**src/rtl/axis_packet_router_if.sv**
```systemverilog
// AXI4-Stream beat channel (valid/last/data/ready) used for the router input and both outputs.
// master drives the beat, slave returns ready.
interface axis_packet_router_if #(
    parameter int DATA_WIDTH = 8
);
    logic                  tvalid;
    logic                  tlast;
    logic [DATA_WIDTH-1:0] tdata;
    logic                  tready;

    modport master (
        output tvalid,
        output tlast,
        output tdata,
        input  tready
    );

    modport slave (
        input  tvalid,
        input  tlast,
        input  tdata,
        output tready
    );
endinterface

```
**src/rtl/axis_packet_router.sv**
```systemverilog
// Packet-granular 1:2 AXI4-Stream splitter: header bits [MSB:MSB-1] pick A, B or drop,
// forwarded beats pass through one shared registered output slice, drops are counted.
module axis_packet_router #(
    parameter int DATA_WIDTH = 8,
    parameter int CNT_WIDTH  = 8
) (
    input  logic                 clk,
    input  logic                 reset,
    axis_packet_router_if.slave  K,
    axis_packet_router_if.master A,
    axis_packet_router_if.master B,
    output logic [CNT_WIDTH-1:0] drop_count
);

    typedef enum logic [1:0] {
        IDLE  = 2'd0,
        FWD_A = 2'd1,
        FWD_B = 2'd2,
        DROP  = 2'd3
    } state_t;

    state_t                state;
    state_t                state_nxt;
    state_t                route;

    logic                  slice_vld_p1;
    logic                  slice_dest_p1;
    logic                  slice_last_p1;
    logic [DATA_WIDTH-1:0] slice_data_p1;

    logic                  slice_ready;
    logic                  is_drop;
    logic                  k_ready;
    logic                  accept;
    logic                  load;
    logic [1:0]            route_field;

    function automatic state_t decode_route(input logic [1:0] field);
        if (field[1]) begin
            return DROP;
        end else if (field[0]) begin
            return FWD_B;
        end else begin
            return FWD_A;
        end
    endfunction

    function automatic logic [CNT_WIDTH-1:0] sat_inc(input logic [CNT_WIDTH-1:0] value);
        if (&value) begin
            return value;
        end else begin
            return value + CNT_WIDTH'(1);
        end
    endfunction

    assign route_field = K.tdata[DATA_WIDTH-1 -: 2];

    // In IDLE the incoming beat is a header, so its route is decoded live; otherwise it is locked.
    always_comb begin
        route       = state;
        slice_ready = 1'b0;
        if (state == IDLE) begin
            route = decode_route(route_field);
        end
        is_drop     = (route == DROP);
        slice_ready = slice_dest_p1 ? B.tready : A.tready;
        k_ready     = is_drop | ~slice_vld_p1 | slice_ready;
        accept      = K.tvalid & k_ready;
        load        = accept & ~is_drop;
    end

    assign K.tready = k_ready;

    always_comb begin
        state_nxt = state;
        if (accept) begin
            if (K.tlast) begin
                state_nxt = IDLE;
            end else begin
                state_nxt = route;
            end
        end
    end

    always_ff @(posedge clk or negedge reset) begin
        if (!reset) begin
            state <= IDLE;
        end else begin
            state <= state_nxt;
        end
    end

    // p0 -> p1: accepted beat enters the shared output slice; a drain and a load may coincide.
    always_ff @(posedge clk or negedge reset) begin
        if (!reset) begin
            slice_vld_p1  <= 1'b0;
            slice_dest_p1 <= 1'b0;
            slice_last_p1 <= 1'b0;
            slice_data_p1 <= '0;
        end else if (load) begin
            slice_vld_p1  <= 1'b1;
            slice_dest_p1 <= (route == FWD_B);
            slice_last_p1 <= K.tlast;
            slice_data_p1 <= K.tdata;
        end else if (slice_ready) begin
            slice_vld_p1  <= 1'b0;
        end
    end

    always_ff @(posedge clk or negedge reset) begin
        if (!reset) begin
            drop_count <= '0;
        end else if (accept && is_drop && (state == IDLE)) begin
            drop_count <= sat_inc(drop_count);
        end
    end

    assign A.tvalid = slice_vld_p1 & ~slice_dest_p1;
    assign A.tlast  = slice_vld_p1 & ~slice_dest_p1 & slice_last_p1;
    assign A.tdata  = slice_data_p1;
    assign B.tvalid = slice_vld_p1 & slice_dest_p1;
    assign B.tlast  = slice_vld_p1 & slice_dest_p1 & slice_last_p1;
    assign B.tdata  = slice_data_p1;

endmodule

```
**src/flat_wrapper.sv**
```systemverilog
// flat-port wrapper written by rule: the top's interface ports become plain ports
module axis_packet_router_flat 
#(
    parameter int DATA_WIDTH = 8,
    parameter int CNT_WIDTH  = 8
)
  (clk, reset, drop_count, K_tvalid, K_tlast, K_tdata, K_tready, A_tvalid, A_tlast, A_tdata, A_tready, B_tvalid, B_tlast, B_tdata, B_tready);
  axis_packet_router_if #(.DATA_WIDTH(DATA_WIDTH)) K_i ();
  axis_packet_router_if #(.DATA_WIDTH(DATA_WIDTH)) A_i ();
  axis_packet_router_if #(.DATA_WIDTH(DATA_WIDTH)) B_i ();
  input  logic clk;
  input  logic reset;
  output logic [CNT_WIDTH-1:0] drop_count;
  input wire logic [$bits(K_i.tvalid)-1:0] K_tvalid;
  input wire logic [$bits(K_i.tlast)-1:0] K_tlast;
  input wire logic [$bits(K_i.tdata)-1:0] K_tdata;
  output wire logic [$bits(K_i.tready)-1:0] K_tready;
  output wire logic [$bits(A_i.tvalid)-1:0] A_tvalid;
  output wire logic [$bits(A_i.tlast)-1:0] A_tlast;
  output wire logic [$bits(A_i.tdata)-1:0] A_tdata;
  input wire logic [$bits(A_i.tready)-1:0] A_tready;
  output wire logic [$bits(B_i.tvalid)-1:0] B_tvalid;
  output wire logic [$bits(B_i.tlast)-1:0] B_tlast;
  output wire logic [$bits(B_i.tdata)-1:0] B_tdata;
  input wire logic [$bits(B_i.tready)-1:0] B_tready;
  assign K_i.tvalid = K_tvalid;
  assign K_i.tlast = K_tlast;
  assign K_i.tdata = K_tdata;
  assign K_tready = K_i.tready;
  assign A_tvalid = A_i.tvalid;
  assign A_tlast = A_i.tlast;
  assign A_tdata = A_i.tdata;
  assign A_i.tready = A_tready;
  assign B_tvalid = B_i.tvalid;
  assign B_tlast = B_i.tlast;
  assign B_tdata = B_i.tdata;
  assign B_i.tready = B_tready;
  axis_packet_router #(.DATA_WIDTH(DATA_WIDTH), .CNT_WIDTH(CNT_WIDTH)) u_core (.clk(clk), .reset(reset), .K(K_i), .A(A_i), .B(B_i), .drop_count(drop_count));
endmodule
```
**config.mk**
```make
export PLATFORM = ihp-sg13g2
export DESIGN_NAME = axis_packet_router_flat
export DESIGN_NICKNAME = d
export VERILOG_FILES = /design/src/rtl/axis_packet_router_if.sv /design/src/rtl/axis_packet_router.sv /design/src/flat_wrapper.sv
export SDC_FILE = /design/constraint.sdc
export NUM_CORES = 1
export LEC_CHECK = 0
export CAP_MARGIN = 20
export CORE_MARGIN = 20
export CORE_UTILIZATION = 49
export CTS_BUF_LIST = sg13g2_buf_8 sg13g2_buf_16
export CTS_CLUSTER_DIAMETER = 60
export DETAILED_ROUTE_END_ITERATION = 10
export DONT_BUFFER_PORTS = 1
export PLACE_DENSITY_LB_ADDON = 0.3
export REMOVE_ABC_BUFFERS = 1
export SKIP_CTS_REPAIR_TIMING = 1
export SKIP_LAST_GASP = 1
export SLEW_MARGIN = 20
export SYNTH_ARGS = -nofsm -noshare
export SYNTH_HDL_FRONTEND = slang
export SYNTH_SLANG_ARGS = --single-unit
```
**constraint.sdc**
```tcl
create_clock -name clk -period 2.1 [get_ports clk]
set_input_delay 0.105 -clock clk [delete_from_list [all_inputs] [get_ports clk]]
set_output_delay 0.105 -clock clk [all_outputs]
set_load 0.03 [all_outputs]
```
* Word level (Yosys, flattened, before mapping) *
Index checks and enable logic that the tools add are counted.
W data, S select, Z words.

word-level totals
  register bits after elaboration = 21
  input port bits = 14
  output and inout bits = 29
  word-level logic and storage cells = 34

operators by class
  add/sub/neg operators = 1
  equal/unequal tests = 2
  mux-type cells = 7
  bitwise operators = 12
  reduce and logical (&&, ||, !) cells = 6

operator list
  operator               count
  $add A8 B1 Y8 const B  1
  $mux W2                4
  $reduce_and A8 Y1      1
  $and A1 B1 Y1          6
  $eq A2 B2 Y1 const B   2
  $not A1 Y1             4
  $mux W1                3
  $logic_and A1 B1 Y1    2
  $logic_not A2 Y1       1
  $or A1 B1 Y1           2
  $reduce_and A2 Y1      1
  $reduce_bool A2 Y1     1

* Logic depth before layout (Yosys ltp) *
Gate-level depths: netlist (run 1).

  word-level depth = 10
  mapped depth = 6
  gate-level depth less buffers = 4

* Least setup slack after synthesis (run 1) *
Ideal clock, no wire load.

  path kind = reg2reg
  start = register u_core.drop_count[0]
  end = register u_core.drop_count[6]
  arrival time = 0.928 ns
  required time = 1.980 ns
  slack = 1.051 ns
  cell stages (with the launch flop) = 5
  buffers on the path = 0
  clock period less this slack = 1.049 ns
  cell sequence = dfrbpq_1 > nand3_1 > nor4_2 > nand4_1 > mux2_1

between the ends
  word-level cells in the longest chain between the ends = 3

ends and longest elaborated chain
  what                                                   line                       source
  from (decl)                                            axis_packet_router.sv:12   output logic [CNT_WIDTH-1:0] drop_count
  from (signal assigned)                                 axis_packet_router.sv:114  drop_count <= sat_inc(drop_count);
  branches (longest 3 deep; another with $add A8 B1 Y8)  --

Parallel ways; which one is timed is not known.
A chain may end at the register's enable or synchronous reset.

* Worst setup path in the final report (run 1) *
  start = register u_core.state[0]
  end = register u_core.slice_data_p1[4] (netlist: u_core.A.tdata[4])

between the ends
  word-level cells in the longest chain between the ends = 7

ends and longest elaborated chain
  what                        line                       source
  from (decl)                 axis_packet_router.sv:22   state_t state;
  from (signal assigned)      axis_packet_router.sv:89   state <= state_nxt;
  $logic_not A2 Y1            axis_packet_router.sv:62   if (state == IDLE) begin
  $mux W2 *                   axis_packet_router.sv:62
  $eq A2 B2 Y1 *              axis_packet_router.sv:65   is_drop = (route == DROP);
  $or A1 B1 Y1 (2 in series)  axis_packet_router.sv:67   k_ready = is_drop | ~slice_vld_p1 | slice_ready;
  $and A1 B1 Y1               axis_packet_router.sv:68   accept = K.tvalid & k_ready;
  $and A1 B1 Y1 *             axis_packet_router.sv:69   load = accept & ~is_drop;
  to (signal assigned)        axis_packet_router.sv:104  slice_data_p1 <= K.tdata;
  to (decl)                   axis_packet_router.sv:29   logic [DATA_WIDTH-1:0] slice_data_p1;

Mark *: on every way between the ends. The rest lies on a longest branch, timed or not.

==> summary.txt, run 1 <==
Finish
  – Multi-input logic area: 773 µm²
  – Number of diodes: 0
  – Area grow syn2layout: 3.13%
  – Layout Cells excl Fill: 103
  – # fillers: 184
  – Share of post-route cells with drive strength above 1: 7.77%
  – Register cell area after layout: 1030 µm²
  – Post-route cell area: 1970 µm²
  – Fin nets: 116

CTS
  – Worst-Skew Late Latency: 140 ps
  – H-tree Lvls: 2
  – Longest Clk Path Bufs: 2
  – CTS tree: done
  – CTS Root Cell: buf_8
  – Num CTS Buffers: 5
  – CTS sink cnt: 21
  – Worst-path clk slew: 30 ps

GRT
  – Number of global-route vias before repair: 707
  – First-pass GRT wire length: 5000 µm
  – Initial antenna violation count: 0
  – GR Util All Layers: 4.47%
  – Overflow left after global routing: 0
  – Largest net degree at the start of global routing: 22

Yosys
  – Xor and xnor area share after synthesis: 0.758%
  – Cell count after synthesis: 102
  – Predominant post-synthesis flop cell: dfrbpq_1
  – Synth warn: 1
  – Compound-cell area share of the yosys netlist: 6.82%
  – Synth Cell Area: 1910 µm²
  – Post-synthesis simple-gate area fraction: 18.5%
  – Main combinational cell family by area after synthesis: simple AND/OR/NAND/NOR gates
  – Sequential element share of the synthesized area: 53.7%
  – Flops & latches, synth: 21
  – Syn avg cell area: 18.8 µm²
  – Count of cell types in the netlist: 23
  – Multiplexer area fraction after synthesis: 14.3%

STA
  – Hold Violations, Final: 0
  – Setup TNS: 0 ps
  – # setup viols final: 0
  – Unrepaired setup endpoints after global routing: no
  – Slew Limit Fails: 0
  – Max-fanout violation count: 0
  – Final Critical Period: 1240 ps
  – Rel. slew slack: 88.1%
  – Slew @ Worst Pin: 298 ps
  – Clock Skew: 2.83 ps
  – Highest clock rate: 0.808 GHz
  – Final Cycle Share: 58.9%

Placement
  – Post-DP HPWL: 2440 µm
  – Global placement routability congestion: 0.532
  – Port Buf Inserts: 0
  – Placed cell count: 95
  – Dpl cell area: 1840 µm²

Routing
  – Vias: 659
  – DRC errors left: 0
  – Wire per inst: 30.6 µm
  – Initial DRC Count: 31
  – Routed wire length: 3150 µm
  – Antenna-violating nets left: 0
  – Vias/cell: 6.40
  – Pre-antenna DRT Iters: 4

Critical path
  – CP Launch Point: u_core.state[0]
  – Worst EP arrival: 1260 ps
  – Critical Path Fanout Max: 8
  – Reg2reg end: u_core.A.tdata[4]
  – Crit Path Class: register to register
  – Crit path capture type: register
  – Worst setup SP type: register
  – Flop-to-flop setup slack: 860 ps
  – Worst Reg-to-Reg Cells: 6
  – WP data required: 2120 ps
  – Critical R2R Launch: u_core.state[0]
  – Crit path capture: u_core.A.tdata[4]

Floorplanning
  – I/O Pins: 43
  – Row cnt: 15
  – Tap Count: 0
  – Die W: 103 µm
  – Die area: 10500 µm²
  – Initial Util: 54.5%
  – Die height: 103 µm
  – Core footprint: 3510 µm²

Power
  – Max VDD drop: 3.25 mV
  – Power per cell area: 826 nW/µm²
  – Leak: 108 nW

Hold path
  – HP Class: primary input to asynchronous set/reset pin

Outcome
  – Status: complete, no violations

Job
  – Max Cap Viol: 0
## area by class of cell
type,count,area share (%)
Sequential cell,21,52.1
Clock inverter,3,0.827
Clock buffer,5,5.97
Timing Repair Buffer,3,1.10
Inverter,3,0.827
Multi-Input combinational cell,68,39.2
## cell families after synthesis
kind of cell | after synthesis
XOR/XNOR | 1
flip-flops | 21
multiplexers | 15
buffers and inverters | 13
AND/OR/NAND/NOR | 38
AO/OA/AOI/OAI | 14
## state kept, by name (all words and copies together), names as in the netlist
signal,count
u_core.drop_count,8
u_core.state,2
u_core.slice_vld_p1,1
u_core.A.tdata,8
u_core.slice_last_p1,1
u_core.slice_dest_p1,1
## cells in the mapped netlist (all sizes together) (2+ instances only)
cell type / instances / area, µm²
a21oi: 6 / 54.4
and2: 3 / 27.2
and3: 2 / 25.4
and4: 2 / 29.0
buf: 10 / 96.2
dfrbpq: 21 / 1030
inv: 3 / 16.3
mux2: 15 / 274
nand2: 11 / 83.5
nand2b: 4 / 36.3
nand3: 5 / 45.4
nand4: 2 / 21.8
nor2: 5 / 36.3
nor2b: 2 / 18.1
o21ai: 7 / 63.5
## layout by cell type, fill, tap and decap left out, drive strengths merged, types with 3 or more instances in the layout
cell type / netlist / final
dfrbpq: 21 / 21
mux2: 15 / 15
nand2: 11 / 11
buf: 10 / 8
o21ai: 7 / 7
a21oi: 6 / 6
inv: 3 / 6
nand3: 5 / 5
nor2: 5 / 5
nand2b: 4 / 4
and2: 3 / 3
## worst min path at each step
stage | startpoint | to | slack, ps | cells past startpoint
6_report | reset | u_core.drop_count[1] | 60 | 0
5_1_grt | reset | u_core.drop_count[1] | 60 | 0
4_1_cts | reset | u_core.drop_count[1] | 60 | 0
3_5_place_dp | reset | u_core.drop_count[1] | 210 | 0
3_3_place_gp | reset | u_core.drop_count[1] | 210 | 0
2_1_floorplan | reset | u_core.A.tdata[0] | 200 | 0
## routing by layer
layer	global-route usage [%]	vias up	wire length [µm]
Metal5	0	-	0
Metal2	11.9	293	1840
Metal1	-	362	-
Metal3	6.67	4	1300
Metal4	0	0	8
## worst max-delay path: stages, from the launching register on
cell,delay (ps)
dfrbpq_1,190
buf_1,130
and2_1,110
a21oi_1,120
nand3_1,170
buf_1,220
mux2_1,170
## metrics by stage
step / hold WS [ps] / power, W / utilization (%) / setup slack (ps)
6_report: 59.7 / 0.00163 / 56.2 / 862
5_1_grt: 57.4 / 0.00170 / 56.2 / 763
4_1_cts: 61.5 / 0.00165 / 56.2 / 857
3_5_place_dp: 213 / 0.00136 / 52.4 / 865
3_3_place_gp: 214 / 0.00135 / 52.4 / 893
2_1_floorplan: 202 / 0.00127 / - / 969
## power breakdown
| group | switching, W | internal [W] | total (W) |
|---|---|---|---|
| clock network | 0.000104 | 0.000180 | 0.000284 |
| logic | 0.000155 | 0.000149 | 0.000304 |
| registers | 0.000280 | 0.000763 | 0.00104 |
Note: power is estimated with default switching activity, not from simulation.
==> inputs of run 2 (changes only) <==
clock period = 1.3 ns   (was 2.1 ns; I/O delays follow)
==> run 2 against run 1 <==
Die area did not move. Sequential cell count did not move. Count of clock-buffer cells in the layout unchanged. Via count up 4.6%. Critical path type unchanged. Largest cell class unchanged.
==> summary.txt, run 2 (synthesis results as in run 1) <==
STA
  – # setup viols final: 0 (unchanged)
  – Max-fanout violation count: 0 (unchanged)
  – Rel. slew slack: 88.2% (about the same)
  – Unrepaired setup endpoints after global routing: no
  – Final Critical Period: 1160 ps (-79.9 ps)
  – Slew Limit Fails: 0 (unchanged)
  – Hold Violations, Final: 0 (unchanged)
  – Final Cycle Share: 89.1% (+30 points)
  – Highest clock rate: 0.864 GHz (+6.9%)
  – Clock Skew: 2.27 ps (-0.566 ps)
  – Slew @ Worst Pin: 297 ps (-1.69 ps)
  – Setup TNS: 0 ps (unchanged)

Floorplanning
  – I/O Pins: 43 (unchanged)
  – Die area: 10500 µm² (unchanged)
  – Initial Util: 54.5% (unchanged)
  – Die W: 103 µm (unchanged)
  – Row cnt: 15 (unchanged)
  – Tap Count: 0 (unchanged)
  – Die height: 103 µm (unchanged)
  – Core footprint: 3510 µm² (unchanged)

Critical path
  – CP peak stage delay: 250 ps (+30 ps)
  – Crit path capture type: register
  – Worst Path Buf+Inv: 1 (-1)
  – Critical Path Fanout Max: 8 (unchanged)
  – Worst EP arrival: 1170 ps (-90 ps)
  – Worst setup SP type: register
  – Crit Path Class: register to register
  – Cell family with most CP delay: simple AND/OR/NAND/NOR gates
  – Slowest CP cell: dfrbpq_1
  – Critical path cell sequence: nor2_1 -> a21oi_1 -> nand3_1 -> buf_1 -> mux2_1
  – WP data required: 1320 ps (-800 ps)

Routing
  – DRC errors left: 0 (unchanged)
  – Pre-antenna DRT Iters: 4 (unchanged)
  – Antenna-violating nets left: 0 (unchanged)
  – Vias/cell: 6.26 (-2.1%)
  – Initial DRC Count: 12 (-61%)
  – Wire per inst: 27.6 µm (-9.8%)
  – Vias: 689 (+4.6%)
  – Routed wire length: 3040 µm (-3.7%)

Finish
  – Multi-input logic area: 773 µm² (unchanged)
  – Area grow syn2layout: 5.78%
  – Number of diodes: 0 (unchanged)
  – # fillers: 181 (-1.6%)
  – Most frequent cells in the layout: 21 x dfrbpq_1, 14 x mux2_1, 10 x nand2_1, 10 x buf_1, 7 x o21ai_1
  – Share of post-route cells with drive strength above 1: 7.27% (-0.49 points)
  – Fin nets: 123 (+6.0%)
  – Most common cell after layout, fill and taps aside: dfrbpq_1
  – Register cell area after layout: 1030 µm² (unchanged)

GRT
  – First-pass GRT wire length: 4720 µm (-5.6%)
  – Largest net degree at the start of global routing: 22 (unchanged)
  – Number of global-route vias before repair: 729 (+3.1%)
  – Overflow left after global routing: 0 (unchanged)
  – Initial antenna violation count: 0 (unchanged)
  – GR Util All Layers: 4.21% (-0.26 points)

Power
  – Power per cell area: 1310 nW/µm² (+58%)
  – Max VDD drop: 7.53 mV (+130%)
  – Total power: 0.00265 W (+62%)
  – Leak: 106 nW (-1.5%)

CTS
  – CTS sink cnt: 21 (unchanged)
  – Longest Clk Path Bufs: 2 (unchanged)
  – CTS tree: done
  – H-tree Lvls: 2 (unchanged)
  – Worst-Skew Late Latency: 140 ps (about the same)
  – CTS Root Cell: buf_8
  – Num CTS Buffers: 5 (unchanged)
  – Worst-path clk slew: 30 ps (about the same)

Placement
  – Post-DP HPWL: 2440 µm (-0.13%)
  – Port Buf Inserts: 0 (unchanged)
  – Global placement routability congestion: 0.526 (-1.1%)

Outcome
  – Status: complete, no violations

Hold path
  – HP Class: primary input to asynchronous set/reset pin

Job
  – Max Cap Viol: 0 (unchanged)
[run 2: changes by cell type in the layout (fill, tap and decap cells not counted)]
cell   before  now
buf_1       3   10
[run 2: layout make-up]
cell class	count	share of cell area, %
Inverter	3	0.806
Sequential cell	21	50.8
Clock buffer	5	5.82
Multi-Input combinational cell	68	38.2
Clock inverter	3	0.806
Timing Repair Buffer	10	3.58
[run 2: power breakdown]
part           switching [W]  total, W  internal (W)
logic               0.000327  0.000588      0.000261
clock network       0.000159  0.000450      0.000290
registers           0.000378   0.00161       0.00123
total               0.000864   0.00265       0.00178
[run 2: path summary, 6_finish.rpt]
check | from | end | slack (ps) | cells past startpoint
worst max-delay path | u_core.state[1] | u_core.A.tdata[2] | 140 | 5
min in group clk | K_tvalid | u_core.slice_vld_p1 | 30 | 2
worst min-delay path | reset | u_core.drop_count[1] | 20 | 0
worst max register to register | u_core.state[1] | u_core.A.tdata[2] | 140 | 5
max in group asynchronous | reset | u_core.drop_count[5] | 1250 | 0
worst min register to register | u_core.slice_last_p1 | u_core.slice_last_p1 | 330 | 1
[run 2: metrics by stage]
step	worst slack (ps)	instances	instance area (µm²)	util, %	hold slack [ps]
2_1_floorplan	169	92	1820	-	162
3_3_place_gp	229	102	1890	53.9	172
3_5_place_dp	141	102	1890	53.9	171
4_1_cts	124	110	2020	57.7	22.8
5_1_grt	57.4	110	2020	57.7	20.5
6_report	142	110	2020	57.7	21.7
[run 2: metal layers]
| layer | track usage (%) | routed length, µm | up-vias |
|---|---|---|---|
| Metal1 | - | - | 375 |
| Metal2 | 10.7 | 1710 | 310 |
| Metal3 | 6.70 | 1310 | 4 |
| Metal4 | 0 | 21 | 0 |
| Metal5 | 0 | 0 | - |
==> inputs of run 3 (changes only) <==
==> constraint.sdc (replaced) <==
create_clock -name clk -period 1.3 [get_ports clk]
set_input_delay 0.065 -clock clk [delete_from_list [all_inputs] [get_ports clk]]
set_output_delay 0.065 -clock clk [all_outputs]
set_load 0.01 [all_outputs]
==> run 3 against run 2 <==
Non-clock buffer count decreased by 6. Routed wire length increased by 9.9%. Core utilization decreased by 1.0 points. Total power decreased by 9.9%. Clock power about the same. Die area unchanged. Register-to-register slack improved by 40 ps. Design area decreased by 1.8%. Clock skew decreased by 0.52 ps. Worst hold slack got worse by 0.80 ps. Critical endpoint is now u_core.drop_count[6]. Highest routed layer unchanged.
==> summary.txt, run 3 (synthesis results as in run 1) <==
Critical path
  – CP Launch Point: u_core.drop_count[2]
  – Critical R2R Launch: u_core.drop_count[2]
  – Cell family with most CP delay: simple AND/OR/NAND/NOR gates
  – Slowest CP cell: nor4_2
  – Worst setup SP type: register
  – Critical path cell sequence: nand3_1 -> nor4_2 -> nand4_1 -> mux2_1
  – Crit Path Class: register to register
  – CP peak stage delay: 270 ps (+20 ps)
  – Worst Path Buf+Inv: 0 (-1)
  – WP data required: 1320 ps (about the same)
  – Crit path capture type: register
  – Worst EP arrival: 1140 ps (-30 ps)
  – Critical Path Fanout Max: 6 (-2)

STA
  – Final Critical Period: 1120 ps (-41.9 ps)
  – Slew Limit Fails: 0 (unchanged)
  – # setup viols final: 0 (unchanged)
  – Clock Skew: 1.75 ps (-0.516 ps)
  – Highest clock rate: 0.896 GHz (+3.8%)
  – Setup TNS: 0 ps (unchanged)
  – Unrepaired setup endpoints after global routing: no
  – Max-fanout violation count: 0 (unchanged)
  – Hold Violations, Final: 0 (unchanged)
  – Slew @ Worst Pin: 313 ps (+16.4 ps)
  – Final Cycle Share: 85.9% (-3.2 points)
  – Rel. slew slack: 87.5% (-0.66 points)

GRT
  – Initial antenna violation count: 0 (unchanged)
  – Largest net degree at the start of global routing: 22 (unchanged)
  – Metal3 usage: 7.05% (+0.34 points)
  – GR Util All Layers: 4.63% (+0.41 points)
  – Metal2 usage: 12.1% (+1.4 points)
  – Number of global-route vias before repair: 678 (-7.0%)
  – Overflow left after global routing: 0 (unchanged)
  – Busiest layer in global routing: Metal2
  – First-pass GRT wire length: 5030 µm (+6.5%)
  – GR Util Metal4: 0.0457% (+0.046 points)

Routing
  – Pre-antenna DRT Iters: 4 (unchanged)
  – Antenna-violating nets left: 0 (unchanged)
  – Initial DRC Count: 20 (+8)
  – Vias: 690 (+0.15%)
  – Routed wire length: 3340 µm (+9.9%)
  – DRC errors left: 0 (unchanged)
  – Wire per inst: 32.1 µm (+16%)
  – Vias/cell: 6.63 (+5.9%)

Power
  – Leak: 106 nW (-0.44%)
  – Sequential share of power: 62.0% (+1.2 points)
  – Power per cell area: 1200 nW/µm² (-8.3%)
  – Max VDD drop: 6.34 mV (-16%)
  – Gate power share: 19.1% (-3.1 points)
  – Net Sw Frac: 25.6% (-7.0 points)
  – Total power: 0.00238 W (-9.9%)
  – Clock group share of total power: 19.0% (+2.0 points)
  – Int Pwr: 0.00177 W (-0.52%)
  – Sw Pwr: 0.000611 W (-29%)

Placement
  – Global placement routability congestion: 0.521 (-0.89%)
  – Placed cell count: 96 (-5.9%)
  – Port Buf Inserts: 0 (unchanged)
  – Post-DP HPWL: 2580 µm (+5.5%)

Hold path
  – HP Class: primary input to asynchronous set/reset pin

Floorplanning
  – Initial Util: 54.5% (unchanged)
  – Row cnt: 15 (unchanged)
  – Tap Count: 0 (unchanged)
  – Die height: 103 µm (unchanged)
  – Die area: 10500 µm² (unchanged)
  – Core footprint: 3510 µm² (unchanged)
  – I/O Pins: 43 (unchanged)
  – Die W: 103 µm (unchanged)

Finish
  – Layout Cells excl Fill: 104 (-5.5%)
  – Most common cell after layout, fill and taps aside: dfrbpq_1
  – Final Util: 56.6% (-1.0 points)
  – Most frequent cells in the layout: 21 x dfrbpq_1, 14 x mux2_1, 10 x nand2_1
  – Share of post-route cells with drive strength above 1: 8.65% (+1.4 points)
  – Fin nets: 117 (-4.9%)
  – Area grow syn2layout: 3.89%
  – Number of diodes: 0 (unchanged)

CTS
  – H-tree Lvls: 2 (unchanged)
  – Worst-path clk slew: 30 ps (about the same)
  – CTS Root Cell: buf_8
  – Worst-Skew Late Latency: 140 ps (about the same)
  – Num CTS Buffers: 5 (unchanged)
  – CTS sink cnt: 21 (unchanged)
  – Longest Clk Path Bufs: 2 (unchanged)
  – CTS tree: done

Job
  – Max Cap Viol: 0 (unchanged)

Outcome
  – Status: complete, no violations
## run 3: cell types whose count changed in the layout (fill, tap and decap cells not counted)
cell,before,now
buf_4,0,1
buf_1,10,3
## run 3: per-stage QoR
step,instance area [µm²],hold WS [ps],worst slack [ps]
floorplan,1820,162,170
global placement,1850,173,200
detailed placement,1850,173,197
CTS,1990,24.0,187
global route,1990,21.2,58.6
finish,1990,20.9,184
## run 3: final timing paths
check	end	slack (ps)	depth (start not counted)
max	u_core.drop_count[6]	180	4
min	u_core.drop_count[1]	20	0
max reg2reg	u_core.drop_count[6]	180	4
min reg2reg	u_core.slice_last_p1	330	1
max in group asynchronous	u_core.A.tdata[1]	1250	0
min in group clk	u_core.slice_vld_p1	40	2
## run 3: cell type report
cell class	count	area [µm²]
Clock inverter	3	16.3
Clock buffer	5	118
Sequential cell	21	1030
Inverter	3	16.3
Fill cell	186	1520
Timing Repair Buffer	4	36.3
Multi-Input combinational cell	68	773
## run 3: power groups by stage
stage	combinational, W	sequential [W]	clock [W]
6_report	0.000455	0.00148	0.000452
5_1_grt	0.000500	0.00152	0.000489
4_1_cts	0.000459	0.00149	0.000466
3_5_place_dp	0.000455	0.00150	0
3_3_place_gp	0.000441	0.00149	0
2_1_floorplan	0.000348	0.00145	0
## run 3: layer usage
metal,routed length [µm],up-vias,part of all wire (%)
Metal1,-,365,-
Metal5,0,-,0
Metal3,1440,7,43
Metal2,1890,318,57
Metal4,14,0,0.42
